<file path="src/rtl/riu_pkg.sv">
// Shared types and constants for the instruction fetch path.
`timescale 1ns/1ps
package riu_pkg;

  localparam int XLEN = 32;

  typedef logic [XLEN-1:0] word_t;

  // One fetched instruction together with the PC it was read from.
  typedef struct packed {
    word_t pc;
    word_t instr;
  } fetch_pkt_t;

  localparam int    INSTR_BYTES = 4;
  localparam word_t NOP_INSTR   = 32'h0000_0013;

endpackage

</file>
<file path="src/rtl/fetch_fifo.sv">
// Small first-word-fall-through FIFO of fetch packets. Flush wins over push/pop.
`timescale 1ns/1ps
module fetch_fifo
  import riu_pkg::*;
#(
  parameter int DEPTH = 2
) (
  input  logic                   clk,
  input  logic                   rst_n,
  input  logic                   push,
  input  fetch_pkt_t             din,
  input  logic                   pop,
  input  logic                   flush,
  output logic                   full,
  output logic                   empty,
  output logic [$clog2(DEPTH):0] count,
  output fetch_pkt_t             head
);

  localparam int AW = $clog2(DEPTH);
  localparam int CW = AW + 1;

  fetch_pkt_t    mem_reg [DEPTH];
  logic [AW-1:0] rd_ptr_reg;
  logic [AW-1:0] wr_ptr_reg;
  logic [CW-1:0] count_reg;
  logic          do_push;
  logic          do_pop;

  assign empty   = (count_reg == '0);
  assign full    = (count_reg == CW'(DEPTH));
  assign count   = count_reg;
  assign head    = mem_reg[rd_ptr_reg];
  // A push into a full FIFO is only legal when the head leaves in the same cycle.
  assign do_push = push && (!full || pop);
  assign do_pop  = pop && !empty;

  // Write the pushed packet into the slot named by the write pointer.
  always_ff @(posedge clk or negedge rst_n) begin
    if (!rst_n) begin
      for (int i = 0; i < DEPTH; i++) mem_reg[i] <= '0;
    end else if (do_push && !flush) begin
      mem_reg[wr_ptr_reg] <= din;
    end
  end

  // Pointer and occupancy bookkeeping; flush empties the FIFO outright.
  always_ff @(posedge clk or negedge rst_n) begin
    if (!rst_n) begin
      rd_ptr_reg <= '0;
      wr_ptr_reg <= '0;
      count_reg  <= '0;
    end else if (flush) begin
      rd_ptr_reg <= '0;
      wr_ptr_reg <= '0;
      count_reg  <= '0;
    end else begin
      if (do_push) wr_ptr_reg <= wr_ptr_reg + AW'(1);
      if (do_pop)  rd_ptr_reg <= rd_ptr_reg + AW'(1);
      count_reg <= count_reg + CW'(do_push) - CW'(do_pop);
    end
  end

endmodule

</file>
<file path="src/rtl/fetch_unit.sv">
// Instruction fetch stage: PC, credit-limited memory requests, output buffer, redirect.
`timescale 1ns/1ps
module fetch_unit
  import riu_pkg::*;
#(
  parameter word_t RESET_PC   = 32'h0000_0000,
  parameter int    FIFO_DEPTH = 2
) (
  input  logic        clk,
  input  logic        rst_n,
  output logic        imem_req_valid,
  input  logic        imem_req_ready,
  output logic [31:0] imem_req_addr,
  input  logic        imem_rsp_valid,
  input  logic [31:0] imem_rsp_data,
  input  logic        redirect_valid,
  input  logic [31:0] redirect_pc,
  output logic        instr_valid,
  input  logic        instr_ready,
  output logic [31:0] instr,
  output logic [31:0] instr_pc
);

  localparam int    CW         = $clog2(FIFO_DEPTH) + 1;
  localparam word_t ALIGN_MASK = ~word_t'(INSTR_BYTES - 1);

  word_t         pc_reg;
  word_t         pc_next;
  logic [CW-1:0] drop_cnt_reg;
  logic [CW-1:0] drop_cnt_next;
  logic [CW-1:0] fifo_count;
  logic [CW-1:0] inflight;
  fetch_pkt_t    last_reg;
  fetch_pkt_t    out_head;
  fetch_pkt_t    out_din;
  fetch_pkt_t    pcq_head;
  fetch_pkt_t    pcq_din;
  logic          out_full;
  logic          out_empty;
  logic          pcq_full;
  logic          pcq_empty;
  logic          credit;
  logic          req_fire;
  logic          rsp_drop;
  logic          rsp_keep;
  logic          out_pop;

  // Buffered plus outstanding words may never exceed the output buffer size,
  // so every response that is kept is guaranteed a slot.
  assign credit = ({1'b0, fifo_count} + {1'b0, inflight}) < (CW + 1)'(FIFO_DEPTH);

  assign imem_req_valid = rst_n && !redirect_valid && credit && !pcq_full && !out_full;
  assign imem_req_addr  = pc_reg;
  assign req_fire       = imem_req_valid && imem_req_ready;

  // A response is stale if it belongs to fetches issued before a redirect.
  assign rsp_drop = imem_rsp_valid && (redirect_valid || (drop_cnt_reg != '0));
  assign rsp_keep = imem_rsp_valid && !rsp_drop && !pcq_empty;

  assign instr_valid = !out_empty && !redirect_valid;
  assign out_pop     = instr_valid && instr_ready;
  assign instr       = out_empty ? last_reg.instr : out_head.instr;
  assign instr_pc    = out_empty ? last_reg.pc    : out_head.pc;

  // The PC queue's instr field is tied to zero, so OR-ing it in changes nothing.
  assign pcq_din = '{pc: pc_reg, instr: '0};
  assign out_din = '{pc: pcq_head.pc, instr: imem_rsp_data | pcq_head.instr};

  // PCs of outstanding requests; its occupancy is the in-flight count.
  fetch_fifo #(.DEPTH(FIFO_DEPTH)) u_pc_queue (
    .clk   (clk),
    .rst_n (rst_n),
    .push  (req_fire),
    .din   (pcq_din),
    .pop   (imem_rsp_valid),
    .flush (1'b0),
    .full  (pcq_full),
    .empty (pcq_empty),
    .count (inflight),
    .head  (pcq_head)
  );

  // Instruction words waiting for decode.
  fetch_fifo #(.DEPTH(FIFO_DEPTH)) u_out_fifo (
    .clk   (clk),
    .rst_n (rst_n),
    .push  (rsp_keep),
    .din   (out_din),
    .pop   (out_pop),
    .flush (redirect_valid),
    .full  (out_full),
    .empty (out_empty),
    .count (fifo_count),
    .head  (out_head)
  );

  // Next PC: redirect target, sequential advance on an accepted request, or hold.
  always_comb begin
    pc_next = pc_reg;
    if (redirect_valid)  pc_next = redirect_pc & ALIGN_MASK;
    else if (req_fire)   pc_next = pc_reg + word_t'(INSTR_BYTES);
  end

  // Stale-response count: a redirect marks every outstanding fetch as stale.
  always_comb begin
    drop_cnt_next = drop_cnt_reg;
    if (redirect_valid)  drop_cnt_next = inflight - CW'(imem_rsp_valid);
    else if (rsp_drop)   drop_cnt_next = drop_cnt_reg - CW'(1);
  end

  // PC, stale count and the last presented packet (held while the buffer is empty).
  always_ff @(posedge clk or negedge rst_n) begin
    if (!rst_n) begin
      pc_reg       <= RESET_PC & ALIGN_MASK;
      drop_cnt_reg <= '0;
      last_reg     <= '0;
    end else begin
      pc_reg       <= pc_next;
      drop_cnt_reg <= drop_cnt_next;
      if (!out_empty) last_reg <= out_head;
    end
  end

endmodule

</file>
<file path="config.mk">
export PLATFORM = asap7
export DESIGN_NAME = fetch_unit
export DESIGN_NICKNAME = d
export VERILOG_FILES = /design/src/rtl/riu_pkg.sv /design/src/rtl/fetch_fifo.sv /design/src/rtl/fetch_unit.sv
export SDC_FILE = /design/constraint.sdc
export NUM_CORES = 1
export LEC_CHECK = 0
export BUFFER_PORTS_ARGS = -buffer_cell BUFx4_ASAP7_75t_R
export CORE_ASPECT_RATIO = 0.7
export CORE_MARGIN = 1.2
export CORE_UTILIZATION = 50
export CORNER = TC
export DETAILED_ROUTE_END_ITERATION = 7
export PLACE_DENSITY = 0.7
export SYNTH_ARGS = -nofsm -noshare
export SYNTH_HDL_FRONTEND = slang
export SYNTH_HIERARCHICAL = 1
export SYNTH_MINIMUM_KEEP_SIZE = 0
export SYNTH_SLANG_ARGS = --single-unit
</file>
<file path="constraint.sdc">
# times in ps, capacitances in fF
create_clock -name clk -period 580 [get_ports clk]
set_input_delay 0 -clock clk [delete_from_list [all_inputs] [get_ports clk]]
set_output_delay 0 -clock clk [all_outputs]
set_load 5 [all_outputs]
</file>
==> Word-level counts from Yosys, hierarchy flattened <==
Index checks and enable logic that the tools add are counted.
{ "op_classes": {"reduce_logical": 33, "n_bitwise": 5, "eq_ne": 2, "mux": 23, "addsub": 12, "order_cmp": 7} }
{ "op_table": {"columns": ["cell", "n"], "rows": [
  ["$mux 64", 8],
  ["$bwmux 128", 2],
  ["$demux 64 s1", 2],
  ["$mux 32", 4],
  ["$add 32x3->32 const B", 1],
  ["$or 32x32->32", 1],
  ["$logic_and 1x1->1", 17],
  ["$reduce_bool 2->1", 5],
  ["$ge 2x2->1 const B", 4],
  ["$not 1->2", 4],
  ["$logic_not 1->1", 6],
  ["$mux 2", 3],
  ["$sub 2x1->2", 3],
  ["$add 1x1->1 const B", 4],
  ["$add 2x1->2", 2],
  ["$eq 2x2->1 const B", 2],
  ["$logic_not 2->1", 2],
  ["$lt 2x1->1 const B", 2],
  ["$mux 1", 4],
  ["$add 2x2->3", 1],
  ["$logic_or 1x1->1", 3],
  ["$lt 3x2->1 const B", 1],
  ["$sub 2x1->2 const B", 1]
]} }
{ "totals": {"out_inout_bits": 98, "word_cells": 100, "reg_bits": 362, "inputBits": 70} }

==> Logic depth before layout (Yosys ltp) <==
Gate-level depths: netlist of run 1.
{ "depth": {"word_depth": 10, "ltp_mapped": 13, "ltp_nobuf": 9} }

==> Hierarchy <==
The synthesis of run 1 kept the hierarchy.
{ "by_module_without_submodules": {"columns": ["mod", "area_per_inst_um2", "cells_each", "seq_area_each_um2", "instances"], "rows": [
  ["fetch_fifo", 102.031, 666, 50.039, 2],
  ["fetch_unit", 73.556, 489, 36.392, 1]
]} }

==> Worst setup path after synthesis of run 1 <==
Ideal clock, no wire load.
{ "synth_path": {"path_kind": "register to register", "startpoint": "reg u_pc_queue.count_reg[1], in the netlist u_pc_queue/count[1]", "endpoint": "reg u_pc_queue/mem_reg[10] in the netlist's numbering", "synth_period_minus_slack_ps": 448.7, "setup_slack_ps": 131.3, "setup_ps": 18.8, "arrival_time_ps": 429.9, "required_time_ps": 561.2, "n_path_buf": 3, "stages_incl_launch_ff": 13, "path_cell_list": "DFFASRHQNx1 -> INVx3 -> AND2x2 -> OR2x2 -> OR5x1 -> BUFx2 -> INVx1 -> BUFx2 -> INVx3 -> OR3x2 -> NOR2x2 -> BUFx2 -> OA21x2"} }
{ "synth_via": {"elab_cells_between_ends": 10, "cone_classes": "add/sub: 1; order compare: 1; eq/ne: 1; reduce/logical: 7"} }
{ "synth_rtl": {"columns": ["element", "line_no", "rtl"], "rows": [
  ["start: declaration", "fetch_fifo.sv:26", "logic [CW-1:0] count_reg;"],
  ["start signal: assignment", "fetch_fifo.sv:60", "count_reg <= count_reg + CW'(do_push) - CW'(do_pop);"],
  ["$eq 2x2->1", "fetch_fifo.sv:31", "assign full = (count_reg == CW'(DEPTH));"],
  ["net pcq_full", "fetch_unit.sv:40", "logic pcq_full;"],
  ["$logic_not 1->1", "fetch_unit.sv:52", "assign imem_req_valid = rst_n && !redirect_valid && credit && !pcq_full && !out_full;"],
  ["$logic_and 1x1->1 (2 in a row)", "fetch_unit.sv:52", null],
  ["$logic_and 1x1->1", "fetch_unit.sv:54", "assign req_fire = imem_req_valid && imem_req_ready;"],
  ["net req_fire", "fetch_unit.sv:43", "logic req_fire;"],
  ["$logic_and 1x1->1", "fetch_fifo.sv:35", "assign do_push = push && (!full || pop);"],
  ["end signal: indexed assignment", "fetch_fifo.sv:43", "mem_reg[wr_ptr_reg] <= din;"],
  ["end: declaration", "fetch_fifo.sv:23", "fetch_pkt_t mem_reg [DEPTH];"]
]} }
The timed path passes the listed nets, and every way through them passes these cells.
A chain may end at the register's enable or synchronous reset.

==> Worst setup path after layout of run 1 <==
{ "layout_path": {"startpoint": "reg u_out_fifo.count_reg[1], in the netlist u_out_fifo/count[1]", "endpoint": "reg u_pc_queue/mem_reg[69] in the netlist's numbering"} }
{ "layout_via": {"elab_cells_between_ends": 9, "cone_classes": "add/sub: 1; order compare: 1; eq/ne: 1; reduce/logical: 6"} }
{ "layout_rtl": {"columns": ["element", "line_no", "rtl"], "rows": [
  ["start: declaration", "fetch_fifo.sv:26", null],
  ["start signal: assignment", "fetch_fifo.sv:60", null],
  ["$eq 2x2->1", "fetch_fifo.sv:31", null],
  ["net out_full", "fetch_unit.sv:38", "logic out_full;"],
  ["$logic_not 1->1", "fetch_unit.sv:52", null],
  ["$logic_and 1x1->1", "fetch_unit.sv:52", null],
  ["$logic_and 1x1->1", "fetch_unit.sv:54", null],
  ["$logic_and 1x1->1", "fetch_fifo.sv:35", null]
]} }
The timed path passes the listed nets, and every way through them passes these cells.

==> impl_results.md, run 1 <==
* Outcome: finished with violations
* Failing checks: slew limit
* Wire length of the first global-routing pass at 9.73 mm
* Synth top area share at 0.492
* Worst slew pin tran at 328 ps
* Nature of the critical path endpoint: register
* Number of H-tree branching levels at 1
* Most frequent cell after synthesis: DFFASRHQNx1_ASAP7_75t_R
* Post-synthesis area per instance at 0.152 um2
* Clock tree root driver cell: BUFx8_ASAP7_75t_R
* Final routed DRC violation total at 0
* Synth warnings at 34
* Core box area at 546 um2
* Routed WL per cell at 2.28 um
* CP peak stage delay at 83 ps
* Vias per Instance at between 7 and 8
* Worst slack at placement at 138 ps
* Critical path cell sequence: INVx3, AND2x2, OR2x2, OR5x1, INVx1, BUFx3, OA31x2, BUFx10, AOI21x1, AO21x2
* Worst slew slack as a fraction of its limit at -0.0239
* Clock tree buffer depth at 3
* Post-synthesis cell type with the largest combined area: DFFASRHQNx1_ASAP7_75t_R
* Flip-flop and latch count after synthesis at 360
* Post_cts resized at 0
* Placed cell area at 303 um2
* Synth unique cells at 46
* Number of DRC markers after the initial detailed-route iteration at 568
* Combined area of all synthesized cells at about 280 um2
* Rows at 72
* Number of diodes added for antenna fixing at 0
* Count of buffers inserted at the top-level ports at between 150 and 200
* Max Transition Viols Final at 23
* Power Density at 6890 nW/um2
* Synth async-reset ratio at 1.00
* Proportion of layout cells with a drive suffix above 1 at 0.370
* Maximum clock rate at 2.12 GHz
* Vias post-DR at 20000
* Number of setup violations in the final report at 0
* Critical path's slowest cell: DFFASRHQNx1_ASAP7_75t_R
* CTS tree: built
* Clock-pin slew of the registers on the worst-case setup and hold paths at around 21 ps
* Growth of design area from synthesis to finish at 18.5%
* Net count of the finished layout at between 2000 and 3000
* Final setup skew at 9.84 ps
* Leading post-synthesis cells by instance count: DFFASRHQNx1_ASAP7_75t_R, OA21x2_ASAP7_75t_R, NAND2x1_ASAP7_75t_R
* Maximum number of pins on one net before global-route repair at between 150 and 200
* Number of global-route vias before repair at 18100
* Time the final worst path needs with I/O delays and setup at between 400 and 500 ps
* Die extent in x at 30.6 um
* Total clock buffers created by CTS at 20
* Top cells by area, synth: DFFASRHQNx1_ASAP7_75t_R, OA21x2_ASAP7_75t_R, NAND2x1_ASAP7_75t_R, AOI21x1_ASAP7_75t_R, OR3x1_ASAP7_75t_R
* Max Cap Violations at 0
* RD Place Congestion at between 0.5 and 0.6
* Non-Filler Cell Area, Final at 329 um2
* Sequential element share of the synthesized area at 0.492
* Worst ir drop on vdd at 2690 uV
* Number of failing hold endpoints at the final stage at 0
* GRT Overall Usage at 0.111
* Part of the cycle the worst path needs at 0.812
* Detailed-router iteration count before antenna repair at 4
* Final HPWL from detailed placement at 3.87 mm
* Setup repair after global routing missed its margin: no
* Prevailing post-synth register cell: DFFASRHQNx1_ASAP7_75t_R
* Area of the die at 676 um2
* Sort of element at the start of the critical path: register
* P_leak at 236 nW
* Clock insertion delay at the later pin of the skew report at 94 ps
* Crit path required time at 660 ps
* Chip Height at 22.1 um
* Leftover overflow at the end of global routing at 0
* Clock sink total at 360
* Hold WC Path Type: in2reg
* WS Path Type: reg2reg
* PnR worst setup slack at 109 ps
* Overall routed net length at 6.27 mm
* Maximum fanout encountered on the critical timing path at 66
* Antenna Nets Post-Route at 0
* Ports at 168
* Data arrival time of the worst path at 551 ps
* Starting utilization of the core area at 0.509
* Setup TNS after final layout at 0 ps
* Post-synthesis cell count at 1821
per-stage QoR:
stage	std cells	hold slack, ps	util	total power (W)
finish	2751	3.88	0.602	0.00227
global placement	2481	3.49	0.556	0.00170
CTS	2749	0.605	0.602	0.00227
detailed placement	2481	3.72	0.556	0.00171
floorplan	2251	-21.2	-	0.00151
global route	2751	1.10	0.602	0.00233
report_power, final:
group	internal (W)	switching, W
sequential	0.000836	0.000109
clock	0.000277	0.000262
combinational	0.000389	0.000393
total	0.00150	0.000765
cells in the final DEF, fill, tap and decap left out, types with 8 or more instances in the layout:
master | netlist | layout
DFFASRHQNx1_ASAP7_75t_R | 360 | 360
TIEHIx1_ASAP7_75t_R | 3 | 360
OA21x2_ASAP7_75t_R | 266 | 266
BUFx2_ASAP7_75t_R | 72 | 241
NAND2x1_ASAP7_75t_R | 200 | 200
INVx1_ASAP7_75t_R | 176 | 175
BUFx4_ASAP7_75t_R | 0 | 162
OR3x1_ASAP7_75t_R | 148 | 148
AOI21x1_ASAP7_75t_R | 129 | 129
AO21x2_ASAP7_75t_R | 120 | 120
TIELOx1_ASAP7_75t_R | 1 | 74
OAI21x1_ASAP7_75t_R | 67 | 67
OR2x2_ASAP7_75t_R | 45 | 45
AO21x1_ASAP7_75t_R | 34 | 34
OR4x1_ASAP7_75t_R | 20 | 20
BUFx16f_ASAP7_75t_R | 0 | 18
AND2x2_ASAP7_75t_R | 16 | 16
BUFx3_ASAP7_75t_R | 14 | 15
NOR2x1_ASAP7_75t_R | 14 | 14
XNOR2x2_ASAP7_75t_R | 10 | 10
OR5x1_ASAP7_75t_R | 8 | 8
OA211x2_ASAP7_75t_R | 8 | 8
AO32x1_ASAP7_75t_R | 8 | 8
BUFx10_ASAP7_75t_R | 0 | 8
layout make-up:
class                      instances  area (um2)
tap                              181        5.28
tie                              434        19.0
clock buffer                      31        7.63
multi-input combinational       1134         115
inverter                         184        8.33
clock inverter                     3       0.583
sequential                       360         136
fill                            2823         217
timing repair buffer             424        36.9
path summary, 6_finish.rpt:
check	endpoint	slack, ps	start	cells past startpoint
max reg2reg	u_pc_queue/mem_reg[69]	109	u_out_fifo/count[1]	10
min in group asynchronous	u_out_fifo/mem_reg[36]	13	rst_n	6
min	imem_req_addr[14]	4	redirect_valid	4
max	u_pc_queue/mem_reg[69]	109	u_out_fifo/count[1]	10
min reg2reg	last_reg[24]	53	last_reg[24]	1
max in group asynchronous	last_reg[31]	404	rst_n	7
cells by family (layout without fill, tap and decap cells):
group           Yosys count  count (layout)  share of synthesized area
xor+xnor                 14              14                    0.00809
compound gates          649             649                      0.252
simple gates            471             471                      0.153
other cells               4             434                   0.000630
buf+inv                 323             642                     0.0948
flops                   360             360                      0.492
metal layers:
layer	wire length, um	up-vias	share of wire	track usage
M7	0	-	0	0
M6	0	0	0	0
M5	172	0	0.027	0.0170
M4	737	184	0.12	0.0229
M3	3010	1433	0.48	0.222
M2	2360	11200	0.38	0.282
M1	-	7120	-	-
repair_timing:
| item | in CTS | in global routing |
|---|---|---|
| hold buffers | 234 | 2 |
| setup buffers | 0 | 0 |
| hold endpoints to repair | 223 | 4 |
critical path, delay by kind of cell, from the launching register on:
| kind | cells | cell delay (ps) |
|---|---|---|
| AOI/OAI and AO/OA | 3 | 101 |
| buffers and inverters | 4 | 112 |
| DFF | 1 | 83 |
| and+or+nand+nor | 3 | 101 |
Note: power is estimated with default switching activity, not from simulation.
==> run 2, diff against run 1 <==
clock period = 440 ps   (was 580 ps; I/O delays follow)
==> impl_results.md, run 2 (synthesis gave the netlist of run 1 again) <==
* Maximum number of pins on one net before global-route repair at 142 (was 154)
* Net switching power at 0.00101 W (was 0.000765 W)
* Starting utilization of the core area at 0.509 (unchanged)
* Worst slew pin tran at 360 ps (was 328 ps)
* Vias per Instance at 7.19 (was 7.26)
* Overall routed net length at 6.16 mm (was 6.27 mm)
* Chip Height at 22.1 um (unchanged)
* Nature of the critical path endpoint: register (unchanged)
* Die extent in x at 30.6 um (unchanged)
* Rows at 72 (unchanged)
* Hold WC Path Type: in2reg (unchanged)
* Area of the multi-input gates at 115 um2 (unchanged)
* Number of H-tree branching levels at 1 (unchanged)
* Clock insertion delay at the later pin of the skew report at 93 ps (was 94 ps)
* Total power at 0.00299 W (was 0.00227 W)
* Final setup skew at 10.1 ps (was 9.84 ps)
* Clock-pin slew of the registers on the worst-case setup and hold paths at 17 ps (was 21 ps)
* Internal power summed over all cells at 0.00198 W (was 0.00150 W)
* RD Place Congestion at 0.578 (was 0.564)
* P_leak at 244 nW (was 236 nW)
* Number of setup violations in the final report at 0 (unchanged)
* Core box area at 546 um2 (unchanged)
* Number of global-route vias before repair at 18200 (was 18100)
* Data arrival time of the worst path at 499 ps (was 551 ps)
* Fill cell count at 2902 (was 2823)
* Clock tree buffer depth at 3 (unchanged)
* Setup TNS after final layout at 0 ps (unchanged)
* Non-Filler Cell Area, Final at 332 um2 (was 329 um2)
* Ports at 168 (unchanged)
* Crit path required time at 509 ps (was 660 ps)
* Vias post-DR at 20000 (about the same)
* Count of buffers inserted at the top-level ports at 163 (unchanged)
* Worst ir drop on vdd at 3270 uV (was 2690 uV)
* Relative contribution of combinational cells to total power at 0.345 (about the same)
* Final routed DRC violation total at 0 (unchanged)
* Top library cells by usage in the layout, fill and taps aside: DFFASRHQNx1_ASAP7_75t_R, TIEHIx1_ASAP7_75t_R, OA21x2_ASAP7_75t_R (unchanged)
* Util after Layout at 0.608 (was 0.602)
* Net count of the finished layout at 2655 (was 2628)
* Time the final worst path needs with I/O delays and setup at 430 ps (was 471 ps)
* Antenna Nets Post-Route at 0 (unchanged)
* Failing checks: slew limit (unchanged)
* Clock tree root driver cell: BUFx8_ASAP7_75t_R (unchanged)
* Setup repair after global routing missed its margin: no (unchanged)
* Outcome: finished with violations (unchanged)
* Maximum fanout encountered on the critical timing path at 31 (was 66)
* Max Cap Violations at 0 (unchanged)
* Power Density at 9010 nW/um2 (was 6890 nW/um2)
* Worst hold slack across all endpoints at 4.12 ps (was 3.88 ps)
* Max Transition Viols Final at 64 (was 23)
* Growth of design area from synthesis to finish at 19.6% (was 18.5%)
* CTS tree: built (unchanged)
* Cell count of the worst reg-to-reg path at 10 (unchanged)
* Worst slew slack as a fraction of its limit at -0.126 (was -0.0239)
* Part of the cycle the worst path needs at 0.977 (was 0.812)
* Number of failing hold endpoints at the final stage at 0 (unchanged)
* Routed WL per cell at 2.22 um (was 2.28 um)
* Leftover overflow at the end of global routing at 0 (unchanged)
* Number of diodes added for antenna fixing at 0 (unchanged)
* Maximum clock rate at 2.33 GHz (was 2.12 GHz)
* Proportion of layout cells with a drive suffix above 1 at 0.377 (was 0.370)
* Switching Share at 0.337 (about the same)
* Area of the die at 676 um2 (unchanged)
* Number of DRC markers after the initial detailed-route iteration at 457 (was 568)
* Clock sink total at 360 (unchanged)
* Clk network pwr share at 0.238 (about the same)
* Placed cell area at 306 um2 (was 303 um2)
* GRT Overall Usage at 0.109 (was 0.111)
* Wire length of the first global-routing pass at 9.63 mm (was 9.73 mm)
* Number of cells traversed by the worst hold path at 6 (was 4)
* Area taken by flip-flops and latches at 136 um2 (unchanged)
* Detailed-router iteration count before antenna repair at 4 (unchanged)
* WS Path Type: reg2reg (unchanged)
* Sort of element at the start of the critical path: register (unchanged)
* Part of the total power dissipated in sequential elements at 0.417 (about the same)
* Final HPWL from detailed placement at 4.09 mm (was 3.87 mm)
* Total clock buffers created by CTS at 20 (unchanged)
## run 2: cell count changes in the layout (fill, tap and decap cells not counted), sizes merged
cell and change:
BUF +25, INV +3
## run 2: layout make-up
| class | instances | share of cell area |
|---|---|---|
| well taps | 181 | 0.0159 |
| inverters | 184 | 0.0251 |
| clock buffers | 29 | 0.0227 |
| clock inverters | 6 | 0.00237 |
| tie cells | 434 | 0.0572 |
| flip-flops and latches | 360 | 0.411 |
| multi-input cells | 1134 | 0.345 |
| repair buffers | 451 | 0.121 |
## run 2: layer usage
metal / wire, um / vias up / track usage
M1: - / 7175 / -
M2: 2380 / 11300 / 0.280
M3: 2930 / 1346 / 0.216
M4: 692 / 188 / 0.0236
M5: 165 / 2 / 0.0160
M6: 0 / 0 / 0
M7: 0 / - / 0
## run 2: final timing paths
kind                                         end           startpoint  slack [ps]
setup / recovery           u_pc_queue/mem_reg[5]  u_pc_queue/count[1]          10
hold / removal                 imem_req_addr[21]      redirect_pc[21]           4
setup reg to reg           u_pc_queue/mem_reg[5]  u_pc_queue/count[1]          10
hold reg to reg                     last_reg[23]         last_reg[23]          53
max in group asynchronous    u_out_fifo/count[1]                rst_n         186
min in group asynchronous            last_reg[3]                rst_n           6
## run 2: timing repair
action	CTS	global route
setup endpoints to repair	0	11
endpoints found under the hold margin	250	1
hold buffers	239	1
setup buffers	0	2
resized for setup	0	0
## run 2: critical path, stage by stage (launching register included)
cell and delay, ps:
DFFASRHQNx1_ASAP7_75t_R 78, INVx3_ASAP7_75t_R 24, AND2x2_ASAP7_75t_R 26, OR2x2_ASAP7_75t_R 25, OR5x1_ASAP7_75t_R 50, INVx1_ASAP7_75t_R 23, INVx3_ASAP7_75t_R 13, OR3x2_ASAP7_75t_R 42
NOR2x2_ASAP7_75t_R 35, BUFx6f_ASAP7_75t_R 40, OA21x2_ASAP7_75t_R 32
## run 2: power groups by stage
stage / sequential, W / clock (W) / combinational [W]
6_report: 0.00125 / 0.000712 / 0.00103
5_1_grt: 0.00126 / 0.000743 / 0.00108
4_1_cts: 0.00125 / 0.000715 / 0.00104
3_5_place_dp: 0.00127 / 0 / 0.000986
3_3_place_gp: 0.00126 / 0 / 0.000976
2_1_floorplan: 0.00125 / 0 / 0.000737
## run 2: stage by stage
stage	setup WS, ps	std cells
after global placement	30.6	2502
after CTS	13.5	2776
final	10.3	2779
after detailed placement	26.8	2502
after global routing	2.39	2779
after floorplan	0.155	2251
==> run 3, diff against run 2 <==
ABC_AREA = 1   (was unset)
==> impl_results.md, run 3 <==
* Core box area at 545 um2 (was 546 um2)
* Number of DRC markers after the initial detailed-route iteration at 337 (was 457)
* Amount of wire on M4 after detailed routing at 482 um (was 692 um)
* Proportion of layout cells with a drive suffix above 1 at 0.316 (was 0.377)
* Fill cell count at 2876 (was 2902)
* Ports at 168 (unchanged)
* Detailed-router iteration count before antenna repair at 4 (unchanged)
* Synth top area share at 0.494 (was 0.492)
* Prevailing post-synth register cell: DFFASRHQNx1_ASAP7_75t_R (unchanged)
* Worst setup path startpoint: u_out_fifo/count[1] (was u_pc_queue/count[1])
* Time the final worst path needs with I/O delays and setup at 418 ps (was 430 ps)
* Worst ir drop on vdd at 3870 uV (was 3270 uV)
* Net count of the finished layout at 2630 (was 2655)
* Maximum fanout encountered on the critical timing path at 51 (was 31)
* Combined area of all synthesized cells at 276 um2 (was 278 um2)
* Number of diodes added for antenna fixing at 0 (unchanged)
* Wl on M2 at 2.18 mm (was 2.38 mm)
* Synth async-reset ratio at 1.00 (unchanged)
* Number of placed cells counting well taps at 2480 (was 2502)
* Capture point of the worst reg-to-reg path: u_pc_queue/mem_reg[100] (was u_pc_queue/mem_reg[5])
* Synth unique cells at 32 (was 46)
* Number of failing hold endpoints at the final stage at 11 (was 0)
* Power Density at 11300 nW/um2 (was 9010 nW/um2)
* WS Path Type: reg2out (was reg2reg)
* Maximum clock rate at 2.39 GHz (was 2.33 GHz)
* Final cell count without fillers at 2753 (was 2779)
* Part of the cycle the worst path needs at 0.951 (was 0.977)
* Vias per Instance at 6.64 (was 7.19)
* Antenna Nets Post-Route at 0 (unchanged)
* Number of setup violations in the final report at 0 (unchanged)
* Worst hold slack across all endpoints at -9.89 ps (was 4.12 ps)
* Chip Height at 22.1 um (about the same)
* Vias post-DR at 18300 (was 20000)
* Post-synthesis cell type with the largest combined area: DFFASRHQNx1_ASAP7_75t_R (unchanged)
* Maximum number of pins on one net before global-route repair at 123 (was 142)
* Highest signal layer in the routed design: M5
* Setup TNS after final layout at 0 ps (unchanged)
* RD Place Congestion at 0.589 (was 0.578)
* Hold WC Path Type: in2async (was in2reg)
* Final setup skew at 11.4 ps (was 10.1 ps)
* Wire length of the first global-routing pass at 8.76 mm (was 9.63 mm)
* Sequential element share of the synthesized area at 0.494 (was 0.492)
* Clock tree buffer depth at 3 (unchanged)
* Number of global-route vias before repair at 16900 (was 18200)
* Post-synthesis cell count at 1778 (was 1821)
* Worst slew slack as a fraction of its limit at -0.0824 (was -0.126)
* Post-synthesis area per instance at 0.155 um2 (was 0.152 um2)
* Rows at 72 (unchanged)
* Setup crit end: instr[5] (was u_pc_queue/mem_reg[5])
* CTS tree: built (unchanged)
* Clock sink total at 360 (unchanged)
* Starting utilization of the core area at 0.507 (was 0.509)
* Data arrival time of the worst path at 418 ps (was 499 ps)
* Max Transition Viols Final at 80 (was 64)
* Worst slack at placement at 51.7 ps (was 26.8 ps)
* Crit path required time at 440 ps (was 509 ps)
* Clock tree root driver cell: BUFx8_ASAP7_75t_R (unchanged)
* Overall routed net length at 5.48 mm (was 6.16 mm)
* Clock insertion delay at the later pin of the skew report at 93 ps (about the same)
* Reg-to-reg slack, setup at 53 ps (was 10 ps)
* Worst slew pin tran at 346 ps (was 360 ps)
* Setup repair after global routing missed its margin: no (unchanged)
* Most frequent cell after synthesis: DFFASRHQNx1_ASAP7_75t_R (unchanged)
* Area of the die at 673 um2 (was 676 um2)
* Clock-pin slew of the registers on the worst-case setup and hold paths at 18 ps (was 17 ps)
* P_leak at 237 nW (was 244 nW)
* Growth of design area from synthesis to finish at 20.6% (was 19.6%)
* Die extent in x at 30.5 um (was 30.6 um)
* Number of H-tree branching levels at 1 (unchanged)
* Flip-flop and latch count after synthesis at 360 (unchanged)
* Routed WL per cell at 1.99 um (was 2.22 um)
* Top cells by area, synth: DFFASRHQNx1_ASAP7_75t_R, NOR2x1_ASAP7_75t_R, OAI21x1_ASAP7_75t_R, AOI21x1_ASAP7_75t_R, NAND2x1_ASAP7_75t_R (was DFFASRHQNx1_ASAP7_75t_R, OA21x2_ASAP7_75t_R, NAND2x1_ASAP7_75t_R, AOI21x1_ASAP7_75t_R, OR3x1_ASAP7_75t_R)
* GRT Overall Usage at 0.0984 (was 0.109)
* PnR worst setup slack at 21.7 ps (was 10.3 ps)
* Synth warnings at 34 (unchanged)
* Leading post-synthesis cells by instance count: DFFASRHQNx1_ASAP7_75t_R, NOR2x1_ASAP7_75t_R, NAND2x1_ASAP7_75t_R (was DFFASRHQNx1_ASAP7_75t_R, OA21x2_ASAP7_75t_R, NAND2x1_ASAP7_75t_R)
* Top library cells by usage in the layout, fill and taps aside: DFFASRHQNx1_ASAP7_75t_R, TIEHIx1_ASAP7_75t_R, NOR2x1_ASAP7_75t_R (was DFFASRHQNx1_ASAP7_75t_R, TIEHIx1_ASAP7_75t_R, OA21x2_ASAP7_75t_R)
* Leftover overflow at the end of global routing at 0 (unchanged)
* Cell count of the worst reg-to-reg path at 12 (was 10)
* Max Cap Violations at 0 (unchanged)
* Reg-to-reg startpoint: u_pc_queue/count[0] (was u_pc_queue/count[1])
* Final HPWL from detailed placement at 3.66 mm (was 4.09 mm)
* Final routed DRC violation total at 0 (unchanged)
* M3 WL at 2.66 mm (was 2.93 mm)
* Sort of element at the start of the critical path: register (unchanged)
* Count of buffers inserted at the top-level ports at 163 (unchanged)
* Nature of the critical path endpoint: primary output (was register)
* Failing checks: hold timing, slew limit (was slew limit)
* Total clock buffers created by CTS at 19 (was 20)
* Outcome: finished with violations (unchanged)
run 3: cell types whose count changed in the layout (fill, tap and decap cells not counted), sizes merged, moves of 20 or more:
cell   change
AND2     +142
AO21      +56
AOI21     +28
INV      -124
NOR2     +247
OA21     -261
OAI21    +104
OR3      -149
OR4       -20
run 3: report_power, final:
part	total, W	switching (W)	internal (W)
clock network	0.000690	0.000333	0.000357
registers	0.00161	0.000227	0.00139
logic	0.00145	0.000727	0.000723
total	0.00375	0.00129	0.00246
run 3: metrics by stage:
| step | utilization | instance area, um2 | total power, W |
|---|---|---|---|
| floorplan | - | 295 | 0.00270 |
| global placement | 0.565 | 308 | 0.00302 |
| detailed placement | 0.565 | 308 | 0.00304 |
| CTS | 0.611 | 333 | 0.00377 |
| global route | 0.611 | 333 | 0.00388 |
| finish | 0.611 | 333 | 0.00375 |
run 3: worst max-delay path: stages, from the launching register on:
cell	delay, ps
DFFASRHQNx1_ASAP7_75t_R	76
AND2x2_ASAP7_75t_R	40
INVx5_ASAP7_75t_R	46
BUFx6f_ASAP7_75t_R	53
NOR2x1_ASAP7_75t_R	18
AO21x1_ASAP7_75t_R	29
BUFx4_ASAP7_75t_R	34
run 3: how the worst min path moves through the flow:
stage / start / endpoint / slack [ps] / cells after the start
2_1_floorplan: rst_n / drop_cnt_reg[0] / -21 / 0
3_3_place_gp: rst_n / u_out_fifo/mem_reg[39] / 10 / 1
3_5_place_dp: rst_n / u_out_fifo/mem_reg[39] / 8 / 1
4_1_cts: redirect_valid / drop_cnt_reg[1] / 0.2 / 5
5_1_grt: rst_n / u_pc_queue/mem_reg[113] / 0.5 / 6
6_report: rst_n / u_pc_queue/mem_reg[112] / -10 / 6
run 3: timing repair:
action,in CTS,in global routing
setup endpoints to repair,0,27
hold buffers,238,0
setup buffers,0,2
endpoints found under the hold margin,352,0
run 3: metal layers:
metal / global-route usage / vias to the layer above
M1: - / 6869
M2: 0.253 / 10300
M6: 0 / 0
M4: 0.0161 / 170
M5: 0.0148 / 0
M3: 0.198 / 939
M7: 0 / -
run 3: kinds of logic after synthesis:
group,share of synthesized area
AO/OA/AOI/OAI,0.214
XOR/XNOR,0.00348
buffers and inverters,0.0628
flip-flops,0.494
other,0.000633
AND/OR/NAND/NOR,0.225
run 3: final cells by class:
| class | instances | area, um2 | share of cell area |
|---|---|---|---|
| sequential | 360 | 136 | 0.410 |
| multi-input combinational | 1243 | 122 | 0.367 |
| timing repair buffer | 442 | 39.5 | 0.118 |
| tie | 433 | 18.9 | 0.0569 |
| clock buffer | 29 | 7.41 | 0.0222 |
| tap | 181 | 5.28 | 0.0158 |
| inverter | 61 | 2.93 | 0.00880 |
| clock inverter | 4 | 0.408 | 0.00123 |
